[config.mk]
export PLATFORM = asap7
export DESIGN_NAME = mult_div_unit
export DESIGN_NICKNAME = d
export VERILOG_FILES = /design/src/rtl/mult_div_unit.sv
export SDC_FILE = /design/constraint.sdc
export NUM_CORES = 1
export LEC_CHECK = 0
export ABC_AREA = 1
export BUFFER_PORTS_ARGS = -buffer_cell BUFx2_ASAP7_75t_R
export CAP_MARGIN = 20
export CORE_ASPECT_RATIO = 0.5
export CORE_MARGIN = 1.5
export CORE_UTILIZATION = 24
export CORNER = WC
export CTS_CLUSTER_SIZE = 12
export DETAILED_ROUTE_END_ITERATION = 6
export PLACE_DENSITY_LB_ADDON = 0.15
export SKIP_CTS_REPAIR_TIMING = 1
export SLEW_MARGIN = 10
export SYNTH_ARGS = -nofsm -noshare
export SYNTH_HDL_FRONTEND = slang
export SYNTH_SLANG_ARGS = --single-unit
[constraint.sdc]
# times in ps, capacitances in fF
create_clock -name clk -period 710 [get_ports clk]
set_input_delay 106.5 -clock clk [delete_from_list [all_inputs] [get_ports clk]]
set_output_delay 106.5 -clock clk [all_outputs]
set_load 0.5 [all_outputs]
[src/rtl/mult_div_unit.sv]
// Iterative MIPS32 multiply/divide unit: 32-step shift-add multiply and restoring divide into HI/LO.
// Build option: define MDU_DIV_EN to include DIV/DIVU and div_by_zero; without it only MULT/MULTU/MTHI/MTLO exist.
module mult_div_unit #(
  parameter int XLEN = 32
) (
  input  logic            clk,
  input  logic            rst_n,
  input  logic            start,
  input  logic [5:0]      funct,
  input  logic [XLEN-1:0] srcA,
  input  logic [XLEN-1:0] srcB,
  output logic            busy,
  output logic            done,
  output logic            div_by_zero,
  output logic [XLEN-1:0] hi,
  output logic [XLEN-1:0] lo
);

  localparam int CNT_W = $clog2(XLEN);
  localparam logic [5:0] F_MTHI  = 6'h11;
  localparam logic [5:0] F_MTLO  = 6'h13;
  localparam logic [5:0] F_MULT  = 6'h18;
  localparam logic [5:0] F_MULTU = 6'h19;
  localparam logic [5:0] F_DIV   = 6'h1A;
  localparam logic [5:0] F_DIVU  = 6'h1B;

  typedef enum logic [1:0] {S_IDLE, S_RUN, S_DONE} state_t;

  function automatic logic [XLEN-1:0] to_mag(input logic signed [XLEN-1:0] v, input logic is_signed);
    return (is_signed && (v < 0)) ? -v : v;
  endfunction

  function automatic logic [2*XLEN-1:0] sign_fix_w2(input logic [2*XLEN-1:0] v, input logic neg);
    return neg ? -v : v;
  endfunction

`ifdef MDU_DIV_EN
  function automatic logic [XLEN-1:0] sign_fix_w(input logic [XLEN-1:0] v, input logic neg);
    return neg ? -v : v;
  endfunction
`endif

  state_t              state_q, state_d;
  logic [CNT_W-1:0]    cnt_q;
  logic [XLEN-1:0]     hi_q, lo_q;
  logic [2*XLEN-1:0]   acc_q;
  logic [XLEN-1:0]     opb_q;
  logic                neg_lo_q;

  logic                is_mul, is_div, signed_op, can_issue, accept, last_step;
  logic [XLEN:0]       mul_sum;
  logic [2*XLEN-1:0]   mul_next, acc_next, prod;
  logic [XLEN-1:0]     hi_res, lo_res;

  // Issue decode: a new op is only taken outside RUN
  assign is_mul    = (funct == F_MULT) || (funct == F_MULTU);
`ifdef MDU_DIV_EN
  assign is_div    = (funct == F_DIV) || (funct == F_DIVU);
`else
  assign is_div    = 1'b0;
`endif
  assign signed_op = (funct == F_MULT) || (funct == F_DIV);
  assign can_issue = start && (state_q != S_RUN);
  assign accept    = can_issue && (is_mul || is_div);
  assign last_step = (cnt_q == CNT_W'(XLEN - 1));

  // acc_q holds {upper, multiplier} for multiply; {remainder, dividend/quotient} for divide
  assign mul_sum  = {1'b0, acc_q[2*XLEN-1:XLEN]} + (acc_q[0] ? {1'b0, opb_q} : '0);
  assign mul_next = {mul_sum, acc_q[XLEN-1:1]};
  assign prod     = sign_fix_w2(mul_next, neg_lo_q);

`ifdef MDU_DIV_EN
  logic              op_div_q, neg_hi_q, dbz_q;
  logic [XLEN:0]     rem_sh;
  logic              div_ge;
  logic [XLEN-1:0]   rem_new;
  logic [2*XLEN-1:0] div_next;
  logic              dbz_res;

  assign rem_sh   = acc_q[2*XLEN-1:XLEN-1];
  assign div_ge   = rem_sh >= {1'b0, opb_q};
  assign rem_new  = div_ge ? (rem_sh[XLEN-1:0] - opb_q) : rem_sh[XLEN-1:0];
  assign div_next = {rem_new, acc_q[XLEN-2:0], div_ge};
  assign acc_next = op_div_q ? div_next : mul_next;
  assign dbz_res  = op_div_q && (opb_q == '0);
`else
  assign acc_next = mul_next;
`endif

  // Completion fix-up; a zero divisor leaves |dividend| as remainder, so re-signing restores srcA
  always_comb begin
    hi_res = prod[2*XLEN-1:XLEN];
    lo_res = prod[XLEN-1:0];
`ifdef MDU_DIV_EN
    if (op_div_q) begin
      hi_res = sign_fix_w(div_next[2*XLEN-1:XLEN], neg_hi_q);
      lo_res = (opb_q == '0) ? '1 : sign_fix_w(div_next[XLEN-1:0], neg_lo_q);
    end
`endif
  end

  always_comb begin
    state_d = state_q;
    unique case (state_q)
      S_IDLE, S_DONE: state_d = accept ? S_RUN : S_IDLE;
      S_RUN:          if (last_step) state_d = S_DONE;
      default:        state_d = S_IDLE;
    endcase
  end

  always_ff @(posedge clk or negedge rst_n) begin
    if (!rst_n) state_q <= S_IDLE;
    else        state_q <= state_d;
  end

  always_ff @(posedge clk or negedge rst_n) begin
    if (!rst_n) begin
      cnt_q <= '0;
      hi_q  <= '0;
      lo_q  <= '0;
`ifdef MDU_DIV_EN
      dbz_q <= 1'b0;
`endif
    end else begin
      if (accept)                 cnt_q <= '0;
      else if (state_q == S_RUN)  cnt_q <= cnt_q + 1'b1;

      if ((state_q == S_RUN) && last_step) begin
        hi_q  <= hi_res;
        lo_q  <= lo_res;
`ifdef MDU_DIV_EN
        dbz_q <= dbz_res;
`endif
      end else if (can_issue && (funct == F_MTHI)) begin
        hi_q <= srcA;
      end else if (can_issue && (funct == F_MTLO)) begin
        lo_q <= srcA;
      end
    end
  end

  // Operand latch and iteration datapath; no reset needed on data
  always_ff @(posedge clk) begin
    if (accept) begin
      acc_q    <= {{XLEN{1'b0}}, to_mag(srcA, signed_op)};
      opb_q    <= to_mag(srcB, signed_op);
      neg_lo_q <= signed_op && (srcA[XLEN-1] ^ srcB[XLEN-1]);
`ifdef MDU_DIV_EN
      op_div_q <= is_div;
      neg_hi_q <= signed_op && srcA[XLEN-1];
`endif
    end else if (state_q == S_RUN) begin
      acc_q <= acc_next;
    end
  end

  assign busy = (state_q == S_RUN);
  assign done = (state_q == S_DONE);
  assign hi   = hi_q;
  assign lo   = lo_q;
`ifdef MDU_DIV_EN
  assign div_by_zero = done && dbz_q;
`else
  assign div_by_zero = 1'b0;
`endif

endmodule
==> flow_summary_export.csv <==
group,metric,value,unit
route,drc_errors_left,0,
grt,grt_pass1_vias,16100,
floorplan,ioPinCount,140,
floorplan,design.core.area,920,sq um
power_and_ir_drop,clkPwrFrac,0.147,
sta,final-setup-viol-count,25,
placed_design,placed_cells_incl_taps,2553,
clock_tree,ctsLongestPathBuffers,2,
sta,timing.slew.headroom,0.210,
sta,totalNegativeSetupSlack,-1495,ps
finish,syn_to_final_growth,22.6,%
floorplan,initial_core_utilization,0.243,
grt,grt_most_used_layer,"M2",
finish,fin_area,274,sq um
sta,layout_setup_ws,-87.1,ps
power_and_ir_drop,pwrdens,7650,nW/um^2
floorplan,die_w,46.2,microns
yosys,yosysWarnings,1,
yosys,synth_xor_area_frac,0.0833,
grt,globalRoutem4Util,0.0126,
yosys,synth_async_sr_flop_share,0.423,
route,route.detailed.wl_per_inst,2.59,microns
yosys,post_synth_and_or_nand_nor_area_fraction,0.311,
critical_path,sort_of_element_at_the_end_of_the_critical_path,"flop",
worst_hold_path,timing.hold.worst.class,"in2async",
floorplan,fp.dieArea,1130,sq um
placed_design,gp_congestion,0.569,
power_and_ir_drop,power,2.10,mW
grt,grt_pass1_wl,9.87,mm
route,ant_nets,0,
placed_design,place_area,257,sq um
route,detailroute.wirelength.m4,289,microns
route,detailroute.wirelength.m3,3.26,mm
finish,seq_area,55.2,sq um
power_and_ir_drop,share_comb_of_total_power,0.629,
floorplan,placement_rows,79,
route,viasPerCell,6.77,
route,route.layer.m2.wl,3.05,mm
clock_tree,post_cts_clock_slew_at_the_launch_and_capture_registers_of_the_worst_setup_and_hold_paths,21,ps
critical_path,critical_path.cell_chain,"BUFx12f, BUFx6f, NOR3x2, FAx1, BUFx3, INVx3, BUFx3, AOI211x1, NAND2x1, NOR3x1, NAND3x1, NOR3x1, BUFx3, NAND2x1, OAI21x1, NAND2x1, OAI21x1, OAI21x1",
route,via_count,17800,
sta,grt_setup_unrepaired,"yes",
grt,use_m2,0.175,
finish,nets,2492,
yosys,synth_comb_area_leader,"simple AND/OR/NAND/NOR gates",
sta,worstMarginPinSlew,253,ps
critical_path,criticalPathCategory,"reg2reg",
route,routed_wirelength,6.81,mm
sta,fin_crit_sh,1.12,
critical_path,critical_path.startpoint_type,"flop",
clock_tree,cts.sink_count,168,
finish,post_layout_nonfiller_instances,2629,
clock_tree,numCtsBuffers,17,
finish,drive_gt1_frac,0.362,
finish,multi_input_comb_area,148,sq um
clock_tree,insertion_delay,111,ps
grt,m3_track_usage_gr,0.141,
route,first_iter_violations,255,
finish,insertedDiodeCount,0,
clock_tree,cts-htree-levels,4,
placed_design,place_hpwl,5.58,mm
critical_path,cp.arrival,859,ps
power_and_ir_drop,switching_share,0.418,
floorplan,die_extent_in_y,24.6,microns
sta,clock.fmax,1250,MHz
clock_tree,clockRootBuffer,"BUFx16f",
critical_path,worst_path_buf_inv,6,
power_and_ir_drop,power.ir.vdd_worst,2.33,mV
yosys,average_cell_area_after_synthesis,0.114,sq um
run,max_cap_viol_count,0,
sta,final.setup_skew,26.5,ps
yosys,synth_register_bits,168,
grt,grtUsageTotal,0.0714,
outcome,result_of_the_run,"finished, violations left",
yosys,synth_compound_area_frac,0.251,
sta,final.min_clock_period,797,ps
critical_path,critical-path-max-stage-delay,111,ps
yosys,post_synth_fa_ha_maj_area_fraction,0.00209,
outcome,failed_checks,"negative setup slack",
power_and_ir_drop,p_leak,3310,nW
yosys,synth.yosys.seq_area_share,0.247,
yosys,ys.flop_type,"DFFHQNx1",
critical_path,cell_with_the_largest_stage_delay_on_the_worst_path,"DFFHQNx3",
critical_path,critPathMaxFanout,7,
critical_path,worst_ep_required_time,772,ps
yosys,synth_unique_cells,40,
power_and_ir_drop,power.sequential.fraction,0.224,
sta,hold_ws,19.5,ps
yosys,synthCells,1957,
grt,grt_start_max_net_pins,48,
power_and_ir_drop,power.internal,1.22,mW
grt,globalRoute.totalOverflow,0,
yosys,syn-cell-area,224,sq um
route,firstDrtPassIters,4,
sta,endpoints_failing_hold,0,
power_and_ir_drop,power.net_switching,0.875,mW
critical_path,cp_top_family,"simple AND/OR/NAND/NOR gates",
clock_tree,tritoncts,"built",
sta,final-max-slew-violation-count,0,
placed_design,io_buffer_count,138,
finish,fill_cells,4501,
[synthesized netlist by cell type (all sizes together) (8+ instances only)]
library cell    n  area, sq um
AND2           71         6.21
AND3           78         6.82
AND4           11         1.12
AO21          113         9.89
AO221          20         2.92
AO32           37         4.32
AOI21          93         10.8
BUF           113         9.13
DFFASRHQN      71         26.9
DFFHQN         97         28.3
INV           326         14.4
NAND2         192         17.4
NAND3          29         4.65
NOR2          259         23.2
NOR3           23         4.34
OA21           64         6.53
OA22            8         1.17
OAI21         141         16.4
OAI22          24         3.50
OR3            51         4.46
XNOR2          23         3.72
XOR2           93         14.9
[worst paths after layout]
path	startpoint	endpoint	slack, ps	depth (start not counted)
worst max-delay path	acc_q[0]	hi[31]	-87	18
worst max register to register	acc_q[0]	hi[31]	-87	18
worst min-delay path	rst_n	hi[30]	20	1
max in group asynchronous	rst_n	lo[27]	505	2
min in group clk	srcB[31]	opb_q[31]	41	3
worst min register to register	lo[19]	lo[19]	82	1
[metrics by stage]
stage / util / setup slack, ps
global route: 0.298 / -109
finish: 0.298 / -87.1
detailed placement: 0.279 / -93.8
global placement: 0.279 / -84.5
floorplan: - / -44.5
CTS: 0.289 / -100
[metal layers]
layer | vias up | part of all wire
M1 | 7158 | -
M2 | 9934 | 0.45
M3 | 559 | 0.48
M4 | 152 | 0.042
M5 | 0 | 0.031
M6 | 0 | 0
M7 | - | 0
[registers in the layout, indices dropped and copies added (netlist names)]
| register | cells |
|---|---|
| neg_lo_q | 1 |
| state_q | 2 |
| lo | 32 |
| acc_q | 64 |
| cnt_q | 5 |
| hi | 32 |
| opb_q | 32 |
[cell type report]
| type | count | share of cell area |
|---|---|---|
| Multi-Input combinational cell | 1348 | 0.539 |
| Sequential cell | 168 | 0.202 |
| Timing Repair Buffer | 485 | 0.140 |
| Inverter | 326 | 0.0537 |
| Clock buffer | 24 | 0.0300 |
| Tap cell | 198 | 0.0211 |
| Tie cell | 72 | 0.0115 |
| Clock inverter | 8 | 0.00282 |
[logic make-up (layout without fill, tap and decap cells)]
| logic type | count (synthesis) | in the layout |
|---|---|---|
| AND/OR/NAND/NOR | 726 | 726 |
| other | 2 | 72 |
| buffers and inverters | 439 | 843 |
| AO/OA/AOI/OAI | 503 | 503 |
| adder cells (fa/ha/maj) | 3 | 3 |
| XOR/XNOR | 116 | 116 |
| flip-flops | 168 | 168 |
[worst register-to-register path, delay by kind of cell (launching register included)]
family          cells  stage delay (ps)
compound gates      4               90
fa+ha+maj           1               89
buf+inv             6              197
flops               1              111
simple gates        7              260
[power groups by stage]
stage	Clock, mW	Sequential [mW]	Combinational, mW
6_report	0.309	0.469	1.32
5_1_grt	0.323	0.477	1.39
4_1_cts	0.314	0.471	1.24
3_5_place_dp	0	0.477	1.23
3_3_place_gp	0	0.478	1.24
2_1_floorplan	0	0.462	0.897
[layout by cell type, fill, tap and decap left out, types with 24 or more instances in the layout]
cell type,count
OA21x2,64
AO21x1,112
NAND2x1,157
OAI22x1,24
DFFHQNx1,95
NAND3x1,29
TIEHIx1,71
BUFx2,417
NAND2x2,35
BUFx3,44
OR3x1,51
AND3x1,77
AND2x2,67
AO32x1,37
OAI21x1,141
NOR2x2,32
NOR2x1,227
AOI21x1,93
INVx1,302
DFFASRHQNx1,71
XOR2x2,93
No activity file was read; power rests on OpenSTA's default activity.
